File: config.mk
export PLATFORM = ihp-sg13g2
export DESIGN_NAME = cus_mac_seq_flat
export DESIGN_NICKNAME = d
export VERILOG_FILES = /design/src/rtl/cus_mac_seq_pkg.sv /design/src/rtl/cus_mac_seq_if.sv /design/src/rtl/cus_mac_seq_mac_step.sv /design/src/rtl/cus_mac_seq.sv /design/src/flat_wrapper.sv
export SDC_FILE = /design/constraint.sdc
export NUM_CORES = 1
export LEC_CHECK = 0
export ABC_AREA = 1
export BUFFER_PORTS_ARGS = -buffer_cell sg13g2_buf_2
export CAP_MARGIN = 25
export CORE_UTILIZATION = 45
export DETAILED_ROUTE_END_ITERATION = 10
export GPL_TIMING_DRIVEN = 0
export PLACE_DENSITY = 0.63
export REMOVE_ABC_BUFFERS = 1
export SETUP_SLACK_MARGIN = 0.4
export SYNTH_ARGS = -nofsm -noshare
export SYNTH_HDL_FRONTEND = slang
export SYNTH_SLANG_ARGS = --single-unit
File: constraint.sdc
create_clock -name CLK -period 3.5 [get_ports CLK]
set_input_delay 0.35 -clock CLK [delete_from_list [all_inputs] [get_ports CLK]]
set_output_delay 0.35 -clock CLK [all_outputs]
set_load 0.03 [all_outputs]
File: src/rtl/cus_mac_seq_pkg.sv
// Shared definitions for the iterative multiply-accumulate sequencer:
// FSM state encodings, the custom opcode and the default step width.
package cus_mac_seq_pkg;

  typedef enum logic [1:0] {
    MAC_IDLE = 2'd0,
    MAC_RUN  = 2'd1,
    MAC_DONE = 2'd2
  } mac_state_e;

  // Major opcode of the custom MAC instruction (decoded upstream into start)
  localparam logic [6:0] CUS_OPCODE = 7'b0001011;

  // Multiplier bits retired per RUN cycle; must divide 32
  localparam int STEP_BITS_DEF = 2;

  // Counter wide enough to hold STEPS for STEP_BITS=1 (32)
  localparam int CNT_W = 6;

  function automatic int steps_of(input int step_bits);
    return 32 / step_bits;
  endfunction

endpackage

File: src/rtl/cus_mac_seq_if.sv
// Pipeline-facing bundle of the MAC sequencer: operands and control in,
// stall/handshake and result out.
interface cus_mac_seq_if;
  logic        start;
  logic        flush;
  logic [31:0] op_a;
  logic [31:0] op_b;
  logic [31:0] op_acc;
  logic [4:0]  op_rd;
  logic        stall_req;
  logic        busy;
  logic        done;
  logic [31:0] result;
  logic [4:0]  result_rd;

  // Pipeline / execute-stage side
  modport master (
    output start, flush, op_a, op_b, op_acc, op_rd,
    input  stall_req, busy, done, result, result_rd
  );

  // Sequencer side
  modport slave (
    input  start, flush, op_a, op_b, op_acc, op_rd,
    output stall_req, busy, done, result, result_rd
  );
endinterface

File: src/rtl/cus_mac_seq_mac_step.sv
// One shift-add step: adds multiplicand times the low STEP_BITS multiplier
// digit into the accumulator and shifts both operand registers.
module mac_step #(
  parameter int STEP_BITS = 2
) (
  input  logic [31:0] acc_i,
  input  logic [31:0] mcand_i,
  input  logic [31:0] mplier_i,
  output logic [31:0] acc_o,
  output logic [31:0] mcand_o,
  output logic [31:0] mplier_o
);

  logic [31:0] digit;

  // Zero-extended multiplier digit; product keeps only the low 32 bits
  assign digit    = 32'(mplier_i[STEP_BITS-1:0]);
  assign acc_o    = acc_i + mcand_i * digit;
  assign mcand_o  = mcand_i << STEP_BITS;
  assign mplier_o = mplier_i >> STEP_BITS;

endmodule

File: src/rtl/cus_mac_seq.sv
// Multi-cycle sequencer for the custom MAC instruction (rd = rs1*rs2 + rd,
// low 32 bits). Holds the pipeline stall while the op iterates and presents
// the result for one cycle in DONE.
// Build option: CUS_MAC_EARLY_EXIT_EN ends RUN as soon as the remaining
// multiplier bits are all zero; results are unchanged, only latency.
module cus_mac_seq
  import cus_mac_seq_pkg::*;
#(
  parameter int STEP_BITS = STEP_BITS_DEF
) (
  input  logic CLK,
  input  logic RES,
  cus_mac_seq_if.slave bus
);

  localparam int STEPS = 32 / STEP_BITS;

  mac_state_e       state_q, state_d;
  logic [CNT_W-1:0] cnt_q, cnt_d;
  logic [31:0]      mcand_q, mcand_d;
  logic [31:0]      mplier_q, mplier_d;
  logic [31:0]      acc_q, acc_d;
  logic [4:0]       rd_q, rd_d;
  logic [31:0]      res_hold_q;
  logic [4:0]       rd_hold_q;

  logic [31:0] acc_nx, mcand_nx, mplier_nx;
  logic        load, done_w;

  mac_step #(.STEP_BITS(STEP_BITS)) u_step (
    .acc_i    (acc_q),
    .mcand_i  (mcand_q),
    .mplier_i (mplier_q),
    .acc_o    (acc_nx),
    .mcand_o  (mcand_nx),
    .mplier_o (mplier_nx)
  );

  // Next-state, operand loading and iteration control
  always_comb begin
    state_d  = state_q;
    cnt_d    = cnt_q;
    mcand_d  = mcand_q;
    mplier_d = mplier_q;
    acc_d    = acc_q;
    rd_d     = rd_q;
    load     = 1'b0;
    case (state_q)
      MAC_IDLE: if (!bus.flush && bus.start) load = 1'b1;
      MAC_RUN: begin
        if (bus.flush) begin
          state_d = MAC_IDLE;
        end else begin
          acc_d    = acc_nx;
          mcand_d  = mcand_nx;
          mplier_d = mplier_nx;
          cnt_d    = cnt_q - 1'b1;
`ifdef CUS_MAC_EARLY_EXIT_EN
          if (cnt_q == CNT_W'(1) || mplier_nx == 32'd0) state_d = MAC_DONE;
`else
          if (cnt_q == CNT_W'(1)) state_d = MAC_DONE;
`endif
        end
      end
      MAC_DONE: begin
        if (bus.flush)      state_d = MAC_IDLE;
        else if (bus.start) load    = 1'b1;
        else                state_d = MAC_IDLE;
      end
      default: state_d = MAC_IDLE;
    endcase
    // New op: from IDLE or back-to-back out of DONE
    if (load) begin
      mcand_d  = bus.op_a;
      mplier_d = bus.op_b;
      acc_d    = bus.op_acc;
      rd_d     = bus.op_rd;
      cnt_d    = CNT_W'(STEPS);
      state_d  = MAC_RUN;
    end
  end

  // State, datapath and held-result registers
  always_ff @(posedge CLK) begin
    if (RES) begin
      state_q    <= MAC_IDLE;
      cnt_q      <= '0;
      mcand_q    <= '0;
      mplier_q   <= '0;
      acc_q      <= '0;
      rd_q       <= '0;
      res_hold_q <= '0;
      rd_hold_q  <= '0;
    end else begin
      state_q  <= state_d;
      cnt_q    <= cnt_d;
      mcand_q  <= mcand_d;
      mplier_q <= mplier_d;
      acc_q    <= acc_d;
      rd_q     <= rd_d;
      if (done_w) begin
        res_hold_q <= acc_q;
        rd_hold_q  <= rd_q;
      end
    end
  end

  // Outputs: result is live in the retiring cycle, held afterwards
  assign done_w        = (state_q == MAC_DONE) && !bus.flush && !RES;
  assign bus.done      = done_w;
  assign bus.busy      = (state_q == MAC_RUN);
  assign bus.result    = done_w ? acc_q : res_hold_q;
  assign bus.result_rd = done_w ? rd_q : rd_hold_q;
  assign bus.stall_req = !RES && ((state_q == MAC_RUN) ||
                         (state_q != MAC_RUN && bus.start && !bus.flush));

endmodule

File: src/flat_wrapper.sv
// flat-port wrapper written by rule: the top's interface ports become plain ports
module cus_mac_seq_flat import cus_mac_seq_pkg::*;
#(
  parameter int STEP_BITS = STEP_BITS_DEF
)
  (CLK, RES, bus_start, bus_flush, bus_op_a, bus_op_b, bus_op_acc, bus_op_rd, bus_stall_req, bus_busy, bus_done, bus_result, bus_result_rd);
  cus_mac_seq_if bus_i ();
  input  logic CLK;
  input  logic RES;
  input wire logic [$bits(bus_i.start)-1:0] bus_start;
  input wire logic [$bits(bus_i.flush)-1:0] bus_flush;
  input wire logic [$bits(bus_i.op_a)-1:0] bus_op_a;
  input wire logic [$bits(bus_i.op_b)-1:0] bus_op_b;
  input wire logic [$bits(bus_i.op_acc)-1:0] bus_op_acc;
  input wire logic [$bits(bus_i.op_rd)-1:0] bus_op_rd;
  output wire logic [$bits(bus_i.stall_req)-1:0] bus_stall_req;
  output wire logic [$bits(bus_i.busy)-1:0] bus_busy;
  output wire logic [$bits(bus_i.done)-1:0] bus_done;
  output wire logic [$bits(bus_i.result)-1:0] bus_result;
  output wire logic [$bits(bus_i.result_rd)-1:0] bus_result_rd;
  assign bus_i.start = bus_start;
  assign bus_i.flush = bus_flush;
  assign bus_i.op_a = bus_op_a;
  assign bus_i.op_b = bus_op_b;
  assign bus_i.op_acc = bus_op_acc;
  assign bus_i.op_rd = bus_op_rd;
  assign bus_stall_req = bus_i.stall_req;
  assign bus_busy = bus_i.busy;
  assign bus_done = bus_i.done;
  assign bus_result = bus_i.result;
  assign bus_result_rd = bus_i.result_rd;
  cus_mac_seq #(.STEP_BITS(STEP_BITS)) u_core (.CLK(CLK), .RES(RES), .bus(bus_i));
endmodule
File: ihp-sg13g2_excerpts/config.mk
# Excerpt of ihp-sg13g2/config.mk
# A value set with ?= is a default, which the design's own settings replace.
export DONT_USE_CELLS += \
sg13g2_lgcp_1 \
sg13g2_sighold \
sg13g2_slgcp_1 \
sg13g2_dfrbp_2
export IO_PLACER_V ?= Metal2
export IO_PLACER_H ?= Metal3
export CORE_MARGIN ?= 17.5
export PLACE_DENSITY ?= 0.65
export MIN_ROUTING_LAYER    ?= Metal2
export MAX_ROUTING_LAYER    ?= Metal5
File: ihp-sg13g2_excerpts/tech.lef
# Excerpt of ihp-sg13g2/lef/sg13g2_tech.lef
LAYER Metal1
  TYPE ROUTING ;
  DIRECTION HORIZONTAL ;
  PITCH 0.42 ;
  WIDTH 0.16 ;
END Metal1
LAYER Metal2
  TYPE ROUTING ;
  DIRECTION VERTICAL ;
  PITCH 0.48 ;
  WIDTH 0.20 ;
END Metal2
LAYER Metal3
  TYPE ROUTING ;
  DIRECTION HORIZONTAL ;
  PITCH 0.42 ;
  WIDTH 0.20 ;
END Metal3
LAYER Metal4
  TYPE ROUTING ;
  DIRECTION VERTICAL ;
  PITCH 0.48 ;
  WIDTH 0.20 ;
END Metal4
LAYER Metal5
  TYPE ROUTING ;
  DIRECTION HORIZONTAL ;
  PITCH 0.42 ;
  WIDTH 0.20 ;
END Metal5
# Excerpt of ihp-sg13g2/lef/sg13g2_stdcell.lef
SITE CoreSite
  CLASS CORE ;
  SIZE 0.48 BY 3.78 ;
END CoreSite
File: ihp-sg13g2_excerpts/setRC.tcl
# Excerpt of ihp-sg13g2/setRC.tcl
# kohm/um and pF/um, for estimates until the routed wires are extracted.
set_layer_rc -layer Metal2 -resistance 2.53519E-03 -capacitance 1.69121E-04
set_layer_rc -layer Metal3 -resistance 1.54329E-03 -capacitance 1.82832E-04
set_layer_rc -layer Metal4 -resistance 6.31424E-04 -capacitance 1.66454E-04
set_layer_rc -layer Metal5 -resistance 6.84051E-04 -capacitance 8.57431E-05
set_wire_rc -signal -resistance 2.07259E-03 -capacitance 1.73072E-04
set_wire_rc -clock -resistance 2.48603E-03 -capacitance 1.44812E-04
File: ihp-sg13g2_excerpts/cells.lib
/* Parts of the Liberty data used for synthesis and timing (excerpt, values as in the source).
   Cells: for some kinds of gate, the type with the most total area after synthesis of run 1. Some
   cells of the worst setup path after layout of run 1 are included. Some of that path's arcs have
   their delay table, with only the index points near the path's slews and loads. Where several
   tables fit an arc's edges, the slowest sets its delay; tables that set no delay on this path are
   left out. Other cells, attributes and tables are omitted. */
/* ihp-sg13g2/lib/sg13g2_stdcell_typ_1p20V_25C.lib */
library (sg13g2_stdcell_typ_1p20V_25C) {
  delay_model : table_lookup;
  capacitive_load_unit (1,pf);
  leakage_power_unit : "1pW";
  time_unit : "1ns";
  voltage_unit : "1V";
  nom_temperature : 25;
  nom_voltage : 1.2;
  operating_conditions (sg13g2_stdcell_typ_1p20V_25C) {
    process : 1;
    temperature : 25;
    voltage : 1.2;
  }
  lu_table_template (TIMING_DELAY_7x7ds1) {
    variable_1 : input_net_transition;
    variable_2 : total_output_net_capacitance;
  }
  cell (sg13g2_a21oi_1) {
    area : 9.072;
    cell_leakage_power : 114.477;
    pin (Y) {
      direction : "output";
      function : "!((A1*A2)+B1)";
    }
    pin (A1) {
      direction : "input";
      capacitance : 0.00301392;
    }
    pin (A2) {
      direction : "input";
      capacitance : 0.00304949;
    }
    pin (B1) {
      direction : "input";
      capacitance : 0.00287829;
    }
  }
  cell (sg13g2_a221oi_1) {
    area : 14.5152;
    pin (Y) {
      direction : "output";
      function : "!((A1*A2)+(B1*B2)+C1)";
      timing () {
        related_pin : "B2";
        timing_sense : negative_unate;
        timing_type : combinational;
        when : "(A1 * !A2 * B1 * !C1)";
        cell_rise (TIMING_DELAY_7x7ds1) {
          index_1 ("0.0186, 0.0966, 0.174");
          index_2 ("0.001, 0.0234, 0.039");
          values ( \
            "0.107336, 0.3069, 0.444153", \
            "0.136267, 0.33759, 0.475176", \
            "0.157489, 0.364341, 0.502094" \
          );
        }
      }
    }
    pin (A1) {
      direction : "input";
      capacitance : 0.00296655;
    }
    pin (A2) {
      direction : "input";
      capacitance : 0.00300247;
    }
    pin (B1) {
      direction : "input";
      capacitance : 0.00292453;
    }
    pin (B2) {
      direction : "input";
      capacitance : 0.00302059;
    }
    pin (C1) {
      direction : "input";
      capacitance : 0.0028559;
    }
  }
  cell (sg13g2_buf_1) {
    area : 7.2576;
    pin (X) {
      direction : "output";
      function : "A";
      timing () {
        related_pin : "A";
        timing_sense : positive_unate;
        timing_type : combinational;
        cell_fall (TIMING_DELAY_7x7ds1) {
          index_1 ("0.0186, 0.0966, 0.174");
          index_2 ("0.001, 0.0234, 0.039");
          values ( \
            "0.0526983, 0.107891, 0.142774", \
            "0.0854813, 0.142136, 0.177085", \
            "0.105421, 0.163464, 0.198522" \
          );
        }
      }
    }
    pin (A) {
      direction : "input";
      capacitance : 0.00226339;
    }
  }
  cell (sg13g2_dfrbpq_1) {
    area : 48.9888;
    cell_leakage_power : 510.516;
    pin (Q) {
      direction : "output";
      function : "IQ";
    }
    pin (CLK) {
      direction : "input";
      capacitance : 0.00276968;
    }
    pin (D) {
      direction : "input";
      capacitance : 0.00141962;
    }
    pin (RESET_B) {
      direction : "input";
      capacitance : 0.00508666;
    }
    ff (IQ,IQN) {
      clear : "RESET_B'";
      clocked_on : "CLK";
      next_state : "D";
    }
  }
  cell (sg13g2_nand2_1) {
    area : 7.2576;
    cell_leakage_power : 81.2456;
    pin (Y) {
      direction : "output";
      function : "!(A*B)";
    }
    pin (A) {
      direction : "input";
      capacitance : 0.00288593;
    }
    pin (B) {
      direction : "input";
      capacitance : 0.00297812;
    }
  }
  cell (sg13g2_nand3_1) {
    area : 9.072;
    pin (Y) {
      direction : "output";
      function : "!(A*B*C)";
      timing () {
        related_pin : "A";
        timing_sense : negative_unate;
        timing_type : combinational;
        cell_rise (TIMING_DELAY_7x7ds1) {
          index_1 ("0.0186, 0.0966, 0.174");
          index_2 ("0.001, 0.0234");
          values ( \
            "0.0256186, 0.0893872", \
            "0.0492942, 0.132368", \
            "0.0610425, 0.166523" \
          );
        }
      }
    }
    pin (A) {
      direction : "input";
      capacitance : 0.00287977;
    }
    pin (B) {
      direction : "input";
      capacitance : 0.00300949;
    }
    pin (C) {
      direction : "input";
      capacitance : 0.00297917;
    }
  }
  cell (sg13g2_o21ai_1) {
    area : 9.072;
    pin (Y) {
      direction : "output";
      function : "!((A1+A2)*B1)";
      timing () {
        related_pin : "B1";
        timing_sense : negative_unate;
        timing_type : combinational;
        when : "(!A1 * A2)";
        cell_fall (TIMING_DELAY_7x7ds1) {
          index_1 ("0.0186, 0.0966, 0.174");
          index_2 ("0.001, 0.0234");
          values ( \
            "0.0305325, 0.125421", \
            "0.0513187, 0.164905", \
            "0.0623565, 0.198658" \
          );
        }
      }
    }
    pin (A1) {
      direction : "input";
      capacitance : 0.00337155;
    }
    pin (A2) {
      direction : "input";
      capacitance : 0.0033406;
    }
    pin (B1) {
      direction : "input";
      capacitance : 0.00320963;
    }
  }
}
---- The excerpt's cells in the synthesized netlist of run 1 ----
cells by type
  library cell      count  area (um2)
  dfrbpq_1          146    7152.4
  nand2_1           221    1603.9
  a21oi_1           160    1451.5
  o21ai_1           70     635.0
  buf_1             64     464.5
  a221oi_1          21     304.8
  nand3_1           21     190.5
  other types (22)  524    4646.4
  all cells         1227   16449.0

---- Slew, load and delay along the final worst setup path of run 1 ----
With extracted wires. A load is pins plus wire; the timer also models wire resistance, so a delay can differ from the table's value at that load.
start of the path
  path kind ............................... register to register
  clock arrival at the launching flip-flop .. 0.3681 ns
arc by arc
  library cell    timing arc  edge in and out  input wire delay (ns)  input transition (ns)  fanout  load (pF)  arc delay (ns)
  dfrbpq_1        CLK -> Q    rise -> rise     0.0000                 0.0273                 1       0.0105     0.1882
  buf_8           A -> X      rise -> rise     0.0001                 0.0521                 4       0.0490     0.0899
  buf_16          A -> X      rise -> rise     0.0032                 0.0380                 3       0.0280     0.0706
  buf_16          A -> X      rise -> rise     0.0005                 0.0217                 8       0.0409     0.0652
  nand2_2         B -> Y      rise -> fall     0.0011                 0.0238                 3       0.0224     0.0820
  nand2_2         A -> Y      fall -> rise     0.0002                 0.0879                 2       0.0091     0.0524
  nand3_1         C -> Y      rise -> fall     0.0001                 0.0406                 3       0.0184     0.1705
  buf_1           A -> X      fall -> fall     0.0001                 0.1708                 1       0.0045     0.1136
  nand3_1         A -> Y      fall -> rise     0.0000                 0.0291                 2       0.0071     0.0468
  o21ai_1         B1 -> Y     rise -> fall     0.0000                 0.0546                 2       0.0134     0.0972
  buf_1           A -> X      fall -> fall     0.0003                 0.0968                 1       0.0094     0.1068
  buf_1           A -> X      fall -> fall     0.0002                 0.0397                 1       0.0037     0.0682
  (+18 left out)  n/a         n/a              n/a                    n/a                    n/a     n/a        n/a
  buf_1           A -> X      fall -> fall     0.0001                 0.0275                 1       0.0038     0.0633
  buf_1           A -> X      fall -> fall     0.0000                 0.0220                 1       0.0030     0.0591
  buf_1           A -> X      fall -> fall     0.0000                 0.0198                 1       0.0065     0.0668
  buf_2           A -> X      fall -> fall     0.0001                 0.0294                 1       0.0077     0.0751
  buf_1           A -> X      fall -> fall     0.0001                 0.0251                 1       0.0042     0.0633
  buf_1           A -> X      fall -> fall     0.0000                 0.0231                 1       0.0053     0.0651
  buf_1           A -> X      fall -> fall     0.0001                 0.0259                 1       0.0057     0.0673
  buf_1           A -> X      fall -> fall     0.0000                 0.0271                 1       0.0055     0.0675
  buf_2           A -> X      fall -> fall     0.0000                 0.0268                 2       0.0143     0.0827
  a21oi_2         A1 -> Y     fall -> rise     0.0002                 0.0341                 1       0.0052     0.0603
  o21ai_1         B1 -> Y     rise -> fall     0.0000                 0.0691                 1       0.0069     0.0722
  a221oi_1        B2 -> Y     fall -> rise     0.0001                 0.0615                 1       0.0020     0.1326
end of the path
  arrival time ............................ 3.6142 ns
  required time ........................... 3.7305 ns
  path slack .............................. 0.1162 ns

==> out/metrics.cfg, run 1 <==
[final_layout]
fin_area_mm2=0.02141
drive_gt1_frac=0.1581
utilization=0.5945
stdcell_count=1689
synthToLayoutAreaGrowth_pct=30.14
finalNetCount=1782
diodes=0

[job]
maxCapViolCount=0

[timing]
fmax_ghz=0.2955
relSlewSlack=0.8836
finalCriticalPeriod_ns=3.384
setup_ws_ns=0.1162
drv_slew=0
setup_viol=0
skew_ns=0.004840
finalHoldViolCount=0
worstMarginPinSlew_ns=0.2919
finalCritPeriodShare=0.9668
rsz0062_at_grt=yes
fanout_violations=1

[critical_path]
critPathMaxStageDelay_ns=0.19
path_class=reg -> reg
crit_top_cell=buf_1
worstPathRequired_ns=3.73
worst-path-max-fanout=8
cp-start-kind=flop
cp_slowest_cell=dfrbpq_1
cp-end-kind=flop
arrival_ns=3.61

[detailed_routing]
drc_errors=0
drt_first_pass_iters=5
initialDrtViolationCount=500
viasPerCell=5.445
dr_total_vias=9196
detail-route-antenna-nets=0
routedWlPerCell_um=23.76
drt-total-wl_um=40120

[grt]
grt_pass1_vias=9507
grt_max_degree=17
grt_pass1_wl_um=62220
antenna_found_initial=0
grt_usage=0.1036
grt_overflow=0

[synth]
syn-cell-area_mm2=0.01645
ys.flop_type=dfrbpq_1
syn_area_per_cell_um2=13.41
yosysWarnings=1
ys_top_cells_by_area=dfrbpq_1 43%, nand2_1 9.8%, a21oi_1 8.8%
synth.top_cell.area_share=0.4348
synth_top_area_cell=dfrbpq_1
synthTopCellsByCount=221 x nand2_1, 184 x nor2_1, 160 x a21oi_1
synthCells=1227
ys_ff_latch=146
yosysMostFrequentCell=nand2_1
ys_seq_area_frac=0.4348
synth_cell_types=29

[floorplan]
io_pins=145
die_w_um=226.2
core_area_mm2=0.03602
rows=50
die_y_um=226.2
initial_core_util=0.4568
tap_cells=0
die_area_mm2=0.05117

[power_and_ir_drop]
p_sw_frac=0.1799
pwr-share-clk=0.427
switchingPower_uw=838.3
p_int_uw=3822
p_comb_frac=0.066
irDropWorstVdd_mv=2.542
seq_power_share=0.507
leakage_uw=1.011
power.density_mw_per_mm2=217.7

[place]
hpwl_um=30730
dpl_worst_slack_ns=-0.1001
place_congestion=0.5261
place_area_mm2=0.01907
placement.io_buffers=144
dp.cells=1557

[min_path]
hold_path_class=in -> reg

[outcome]
failed_checks=max-fanout violations
status=finished, violations left

[clocking]
cts_root_buf=buf_8
cts_tree=done
hold_buffers=0
clk_latency_ns=0.37
clk_path_buf_depth=3
clk_pin_slew_ns=0.03
clock_sinks=146
cts_buffers=49
cts_max_level=5

layout make-up:
cell class | count | area, um2
Multi-Input combinational cell | 903 | 8219
Clock inverter | 14 | 76.20
Tie cell | 146 | 1060
Fill cell | 2066 | 14610
Inverter | 109 | 606.0
Clock buffer | 49 | 1504
Sequential cell | 146 | 7152
Timing Repair Buffer | 322 | 2792
stage by stage:
| step | power, uW | setup TNS, ns | hold WS [ns] |
|---|---|---|---|
| CTS | 4673 | 0 | 0.1470 |
| finish | 4661 | 0 | 0.1746 |
| global route | 4812 | -0.09262 | 0.1380 |
| global placement | 2659 | -578.52 | 0.2809 |
| detailed placement | 2670 | -0.2454 | 0.2840 |
| floorplan | 2537 | -133.51 | 0.2687 |
power groups by stage:
stage               sequential (uW)  clock, uW  combinational [uW]
floorplan                      2370          0                 163
global placement               2390          0                 272
detailed placement             2380          0                 290
CTS                            2360       2010                 296
global route                   2370       2100                 344
finish                         2360       1990                 308
cells in the final DEF (no fill, tap or decap), types with 2 or more instances in the layout:
cell type  synthesis  routed
nor2b_1           21      21
nor3_1             4       4
a22oi_1           56      56
tiehi              1     146
inv_4              2       2
buf_16             0      20
a21oi_2            2       5
buf_2              2     149
nand2b_2           3       3
a221oi_1          21      21
dfrbpq_1         146     146
nand3_1           21      21
and2_1             2       2
nor2_1           184     184
nand3b_1           6       6
o21ai_1           70      70
nand2b_1          17      17
buf_1             64     167
buf_8              2      35
xnor2_1           48      48
nand2_1          221     208
a21o_1            19      19
nand2_2           38      51
nor4_1             3       3
xor2_1             5       5
a21oi_1          160     157
inv_1            106     120
flip-flops by register name (all words and copies together), names as in the netlist:
| signal | count |
|---|---|
| u_core.mplier_q | 32 |
| u_core.rd_hold_q | 5 |
| u_core.acc_q | 32 |
| u_core.mcand_q | 32 |
| u_core.cnt_q | 6 |
| u_core.rd_q | 5 |
| u_core.res_hold_q | 32 |
| u_core.state_q | 2 |
layer usage:
metal / wire length [um] / vias to the layer above / share of wire / track usage
Metal2: 20700 / 4059 / 0.52 / 0.2496
Metal4: 1369 / 2 / 0.034 / 0.001027
Metal5: 1 / - / 0.000025 / 0
Metal3: 18060 / 211 / 0.45 / 0.1713
Metal1: - / 4924 / - / -
cell families after synthesis:
kind of cell / after synthesis / synth area share
AO/OA/AOI/OAI: 328 / 0.1987
AND/OR/NAND/NOR: 522 / 0.2502
flip-flops: 146 / 0.4348
buffers and inverters: 177 / 0.06905
other: 1 / 0.0004412
XOR/XNOR: 53 / 0.04677
final timing paths:
path,slack [ns],from,to,cells past startpoint
max,0.12,u_core.mplier_q[1],u_core.acc_q[3],41
min,0.17,bus_op_b[30],u_core.mplier_q[30],3
max reg2reg,0.12,u_core.mplier_q[1],u_core.acc_q[3],41
min reg2reg,0.29,u_core.rd_q[0],u_core.rd_q[0],2
worst max-delay path: cells and delay by family, from the launching register on:
family,cells,cell delay (ns)
simple gates,4,0.35
compound gates,4,0.36
buf+inv,33,2.36
flops,1,0.19
what timing repair did:
| action | CTS | global route |
|---|---|---|
| resized for setup | 17 | 25 |
| endpoints found under the setup margin | 13 | 11 |
| setup buffers | 37 | 32 |
| pin swaps | 7 | 14 |
(Power assumes the default switching activity.)
==> run 2: changes to the inputs <==
- ABC_AREA: 1 -> not set
- CAP_MARGIN: 25 -> not set
- PLACE_DENSITY: 0.63 -> 0.62
==> out/metrics.cfg, run 2 <==
[floorplan]
tap_cells=0  ; unchanged
die_y_um=238.2  ; +5.3%
die_w_um=238.2  ; +5.3%
rows=53  ; +6.0%
initial_core_util=0.4577  ; +0.0009278
io_pins=145  ; unchanged
die_area_mm2=0.05672  ; +11%
core_area_mm2=0.04058  ; +13%

[detailed_routing]
detail-route-antenna-nets=0  ; unchanged
initialDrtViolationCount=638  ; +28%
dr_total_vias=10900  ; +19%
routedWlPerCell_um=24.93  ; +4.9%
drc_errors=0  ; unchanged
metal3_wirelength_um=20680  ; +15%
metal2_length_um=24260  ; +17%
drt_first_pass_iters=5  ; unchanged
drt-total-wl_um=47640  ; +19%
viasPerCell=5.704  ; +4.8%
wl_metal4_um=2707  ; +98%

[critical_path]
critPathMaxStageDelay_ns=0.18  ; about the same
r2r-end=u_core.acc_q[15]
cp-start-kind=flop
worstPathRequired_ns=3.75  ; +0.02 ns
critical_path.startpoint=u_core.mplier_q[0]
worst-path-max-fanout=6  ; -2
crit_top_cell=buf_1
cp_slowest_cell=dfrbpq_1
reg2reg_setup_slack_ns=-0.19  ; -0.31 ns
reg2reg_from=u_core.mplier_q[0]
path_class=reg -> reg
arrival_ns=3.94  ; +0.33 ns
cp-end-kind=flop
rr_worst_depth=46  ; +12%

[clocking]
clock_sinks=146  ; unchanged
clk_pin_slew_ns=0.03  ; about the same
cts_root_buf=buf_8
cts_max_level=5  ; unchanged
clk_latency_ns=0.37  ; about the same
cts_tree=done
cts_buffers=49  ; unchanged
hold_buffers=0  ; unchanged
clk_path_buf_depth=3  ; unchanged

[timing]
rsz0062_at_grt=yes
relSlewSlack=0.8737  ; -0.009847
setup_viol=7  ; +7
holdWs_ns=0.1518  ; -0.02280 ns
drv_slew=0  ; unchanged
finalHoldViolCount=0  ; unchanged
fanout_violations=1  ; unchanged
skew_ns=0.005742  ; +0.0009024 ns
tns_ns=-0.7511  ; -0.7511 ns
setup_ws_ns=-0.1923  ; -0.3085 ns
finalCritPeriodShare=1.055  ; +0.08815
worstMarginPinSlew_ns=0.3166  ; +0.02469 ns
finalCriticalPeriod_ns=3.692  ; +0.3085 ns
fmax_ghz=0.2708  ; -8.4%

[synth]
synthCells=1326  ; +8.1%
yosysWarnings=1  ; unchanged
synth.top_cell.area_share=0.3851  ; -0.04970
ys_ff_latch=146  ; unchanged
syn_area_per_cell_um2=14.01  ; +4.5%
syn-cell-area_mm2=0.01857  ; +13%
synth_top_area_cell=dfrbpq_1
yosysMostFrequentCell=nand2_1
ys.flop_type=dfrbpq_1
synth_cell_types=38  ; +31%
ys_seq_area_frac=0.3851  ; -0.04970
ys_top_cells_by_area=dfrbpq_1 39%, nand2_1 9.6%, a21oi_1 9.2%
synthTopCellsByCount=245 x nand2_1, 188 x a21oi_1, 146 x dfrbpq_1

[outcome]
failed_checks=max-fanout violations, negative setup slack
status=finished, violations left

[power_and_ir_drop]
irDropWorstVdd_mv=3.130  ; +23%
power.density_mw_per_mm2=195.3  ; -10%
leakage_uw=1.132  ; +12%

[final_layout]
diodes=0  ; unchanged
finalNetCount=2004  ; +12%
synthToLayoutAreaGrowth_pct=32.60
fin_area_mm2=0.02463  ; +15%
mostFrequentLayoutCells=288 x buf_1, 236 x nand2_1, 183 x a21oi_1
final_common_cell=buf_1
stdcell_count=1911  ; +13%
drive_gt1_frac=0.1481  ; -0.009992

[grt]
grt_max_degree=17  ; unchanged
grt_overflow=0  ; unchanged
use_metal3=0.1698  ; -0.001515
antenna_found_initial=0  ; unchanged
grt_pass1_vias=10650  ; +12%
busiest_layer=Metal2
use_metal2=0.2650  ; +0.01534
grt_pass1_wl_um=72230  ; +16%
grt_usage=0.1076  ; +0.004012
use_metal4=0.006014  ; +0.004987

[min_path]
hold_path_end=u_core.rd_q[1]
hold_path_class=in -> reg
min_from=bus_op_rd[1]
hold-path-cell-count=3  ; unchanged

[place]
place_area_mm2=0.02076  ; +8.8%
place_congestion=0.5271  ; +0.19%
hpwl_um=33030  ; +7.5%
dp.cells=1629  ; +4.6%
placement.io_buffers=144  ; unchanged
dpl_worst_slack_ns=-0.4762  ; -0.3761 ns

[job]
maxCapViolCount=0  ; unchanged

[run 2: cell types whose count changed in the layout (fill, tap and decap cells not counted), moves of 17 or more]
cell / before / now
nand2_1: 208 / 236
xor2_1: 5 / 31
a21oi_1: 157 / 183
nor2_1: 184 / 105
xnor2_1: 48 / 84
and2_1: 2 / 65
nand2_2: 51 / 15
inv_1: 120 / 41
nor3_1: 4 / 21
mux2_1: 0 / 37
buf_1: 167 / 288
buf_2: 149 / 175
[run 2: area by class of cell]
type                       instances  area (um2)
sequential                       146        7154
clock buffer                      49        1504
fill                            2254       15950
inverter                          28       154.2
tie                              146        1060
clock inverter                    14       76.20
timing repair buffer             483        4371
multi-input combinational       1045       10310
[run 2: logic make-up (layout without fill, tap and decap cells)]
logic type / Yosys count / after routing / share of synthesized area
other: 1 / 146 / 0.0003908
flip-flops: 146 / 146 / 0.3851
AO/OA/AOI/OAI: 345 / 345 / 0.1822
AND/OR/NAND/NOR: 547 / 547 / 0.2396
buffers and inverters: 134 / 574 / 0.06458
multiplexers: 38 / 38 / 0.03820
XOR/XNOR: 115 / 115 / 0.08988
[run 2: worst max-delay path by stage]
| stage | cells past startpoint | slack [ns] | endpoint |
|---|---|---|---|
| after floorplan | 6 | -1.47 | u_core.acc_q[1] |
| after global placement | 7 | -4.90 | u_core.acc_q[1] |
| after detailed placement | 22 | -0.48 | u_core.acc_q[31] |
| after CTS | 45 | 0.20 | u_core.acc_q[14] |
| after global routing | 44 | -0.38 | u_core.acc_q[14] |
| final | 46 | -0.19 | u_core.acc_q[15] |
[run 2: stage by stage]
stage                     utilization  total power, uW
after floorplan                     -             2579
after global placement         0.4900             2707
after detailed placement       0.5115             2719
after CTS                      0.5951             4794
after global routing           0.6069             4960
final                          0.6069             4811
[run 2: critical path, delay by kind of cell (launching register included)]
kind	cells	cell delay, ns
buffers and inverters	39	2.66
xor gates and xnor gates	3	0.41
AOI/OAI and AO/OA	2	0.20
DFF	1	0.18
and+or+nand+nor	2	0.13
[run 2: where the power goes]
group / switching, uW / total [uW] / internal (uW)
logic: 233 / 417 / 184
clock network: 650 / 2020 / 1370
registers: 38.5 / 2370 / 2340
[run 2: metal layers]
layer | vias up | share of wire
Metal4 | 2 | 0.057
Metal5 | - | 0.000021
Metal1 | 5629 | -
Metal2 | 4901 | 0.51
Metal3 | 368 | 0.43
[run 2: repair_timing]
| action | CTS | global route |
|---|---|---|
| gates resized for setup | 70 | 36 |
| endpoints found under the setup margin | 24 | 31 |
| setup buffers | 182 | 37 |
| pin swaps | 47 | 38 |
==> run 3: changes to the inputs <==
==> constraint.sdc (replaced) <==
create_clock -name CLK -period 3.5 [get_ports CLK]
set_input_delay 0.525 -clock CLK [delete_from_list [all_inputs] [get_ports CLK]]
set_output_delay 0.525 -clock CLK [all_outputs]
set_load 0.03 [all_outputs]
==> out/metrics.cfg, run 3 (synthesized netlist as in run 2, its figures left out) <==
[grt]
grt_max_degree=17  ; unchanged
grt_pass1_wl_um=72200  ; about the same
grt_pass1_vias=10650  ; +0.019%
grt_usage=0.1075  ; about the same
grt_overflow=0  ; unchanged
antenna_found_initial=0  ; unchanged

[critical_path]
cp-start-kind=flop
arrival_ns=4.02  ; +0.08 ns
critical_path.startpoint=u_core.mplier_q[0]
cp-end-kind=flop
critPathMaxStageDelay_ns=0.30  ; +0.12 ns
reg2reg_from=u_core.mplier_q[0]
cp_slowest_cell=o21ai_1
worst-path-max-fanout=6  ; unchanged
worstPathRequired_ns=3.75  ; about the same
path_class=reg -> reg
crit_top_cell=buf_1

[timing]
tns_ns=-0.8749  ; -0.1238 ns
drv_slew=0  ; unchanged
finalCritPeriodShare=1.076  ; +0.02123
fmax_ghz=0.2655  ; -2.0%
worstMarginPinSlew_ns=0.3463  ; +0.02972 ns
holdWs_ns=0.2970  ; +0.1453 ns
fanout_violations=1  ; unchanged
rsz0062_at_grt=yes
skew_ns=0.006845  ; +0.001102 ns
setup_viol=7  ; unchanged
relSlewSlack=0.8619  ; -0.01185
setup_ws_ns=-0.2666  ; -0.07430 ns
finalHoldViolCount=0  ; unchanged
finalCriticalPeriod_ns=3.767  ; +0.07430 ns

[detailed_routing]
drc_errors=0  ; unchanged
detail-route-antenna-nets=0  ; unchanged
viasPerCell=5.687  ; -0.30%
initialDrtViolationCount=664  ; +4.1%
drt_first_pass_iters=4  ; -1
routedWlPerCell_um=25.03  ; +0.42%
dr_total_vias=10890  ; -0.092%
drt-total-wl_um=47940  ; +0.63%

[clocking]
cts_tree=done
cts_max_level=5  ; unchanged
cts_root_buf=buf_8
cts_buffers=49  ; unchanged
clock_sinks=146  ; unchanged
clk_latency_ns=0.37  ; about the same
clk_pin_slew_ns=0.03  ; about the same
hold_buffers=0  ; unchanged
clk_path_buf_depth=3  ; unchanged

[place]
placement.io_buffers=144  ; unchanged
dpl_worst_slack_ns=-0.4762  ; unchanged
place_congestion=0.5271  ; unchanged
hpwl_um=33030  ; unchanged

[floorplan]
die_area_mm2=0.05672  ; unchanged
initial_core_util=0.4577  ; unchanged
tap_cells=0  ; unchanged
die_w_um=238.2  ; unchanged
die_y_um=238.2  ; unchanged
rows=53  ; unchanged
io_pins=145  ; unchanged
core_area_mm2=0.04058  ; unchanged

[outcome]
failed_checks=max-fanout violations, negative setup slack
status=finished, violations left

[power_and_ir_drop]
leakage_uw=1.129  ; -0.28%
power.density_mw_per_mm2=194.6  ; -0.36%
irDropWorstVdd_mv=3.129  ; about the same

[final_layout]
diodes=0  ; unchanged
final_common_cell=buf_1
mostFrequentLayoutCells=288 x buf_1, 236 x nand2_1, 181 x a21oi_1
synthToLayoutAreaGrowth_pct=33.29
drive_gt1_frac=0.1525  ; +0.004390
utilization=0.6101  ; +0.003175
finalNetCount=2008  ; +0.20%

[min_path]
min_from=u_core.rd_q[2]
hold_path_class=reg -> reg

[job]
maxCapViolCount=0  ; unchanged

==> run 3: changes by cell type in the layout (fill, tap and decap cells not counted), sizes merged <==
cell and change:
buf +4
==> run 3: cell type report <==
class / count / area (um2)
fillers: 2242 / 15820
inverters: 28 / 157.9
repair buffers: 487 / 4471
clock inverters: 14 / 76.20
clock buffers: 49 / 1504
multi-input cells: 1045 / 10330
tie cells: 146 / 1060
flip-flops and latches: 146 / 7154
==> run 3: what timing repair did <==
action                                  CTS  global route
resized for setup                        76            40
setup buffers                           182            41
pin swaps                                47            42
endpoints found under the setup margin   49            35
==> run 3: routing by layer <==
metal	routed length, um	GRT usage	up-vias	part of all wire
Metal5	0	0	-	0
Metal1	-	-	5633	-
Metal3	20830	0.1699	363	0.43
Metal4	2771	0.006014	0	0.058
Metal2	24330	0.2647	4894	0.51
==> run 3: metrics by stage <==
stage          cells  area [um2]  power [uW]
6_report        1915       24760        4819
2_1_floorplan   1365       18580        2579
3_3_place_gp    1509       19890        2707
5_1_grt         1915       24760        4966
4_1_cts         1874       24160        4794
3_5_place_dp    1629       20760        2719
==> run 3: worst paths after layout <==
path	end	slack, ns	depth (start not counted)
setup / recovery	u_core.acc_q[14]	-0.27	44
hold / removal	u_core.rd_q[2]	0.30	2
setup reg to reg	u_core.acc_q[14]	-0.27	44
hold reg to reg	u_core.rd_q[2]	0.30	2
==> run 3: critical path, delay by kind of cell (launching register included) <==
kind / cells / cell delay (ns)
xor gates and xnor gates: 2 / 0.32
AOI/OAI and AO/OA: 3 / 0.44
DFF: 1 / 0.18
buffers and inverters: 38 / 2.65
and+or+nand+nor: 1 / 0.05
==> run 3: power breakdown <==
group	internal (uW)	switching, uW
combinational	188	236
sequential	2340	38.6
clock	1370	651
total	3890	926
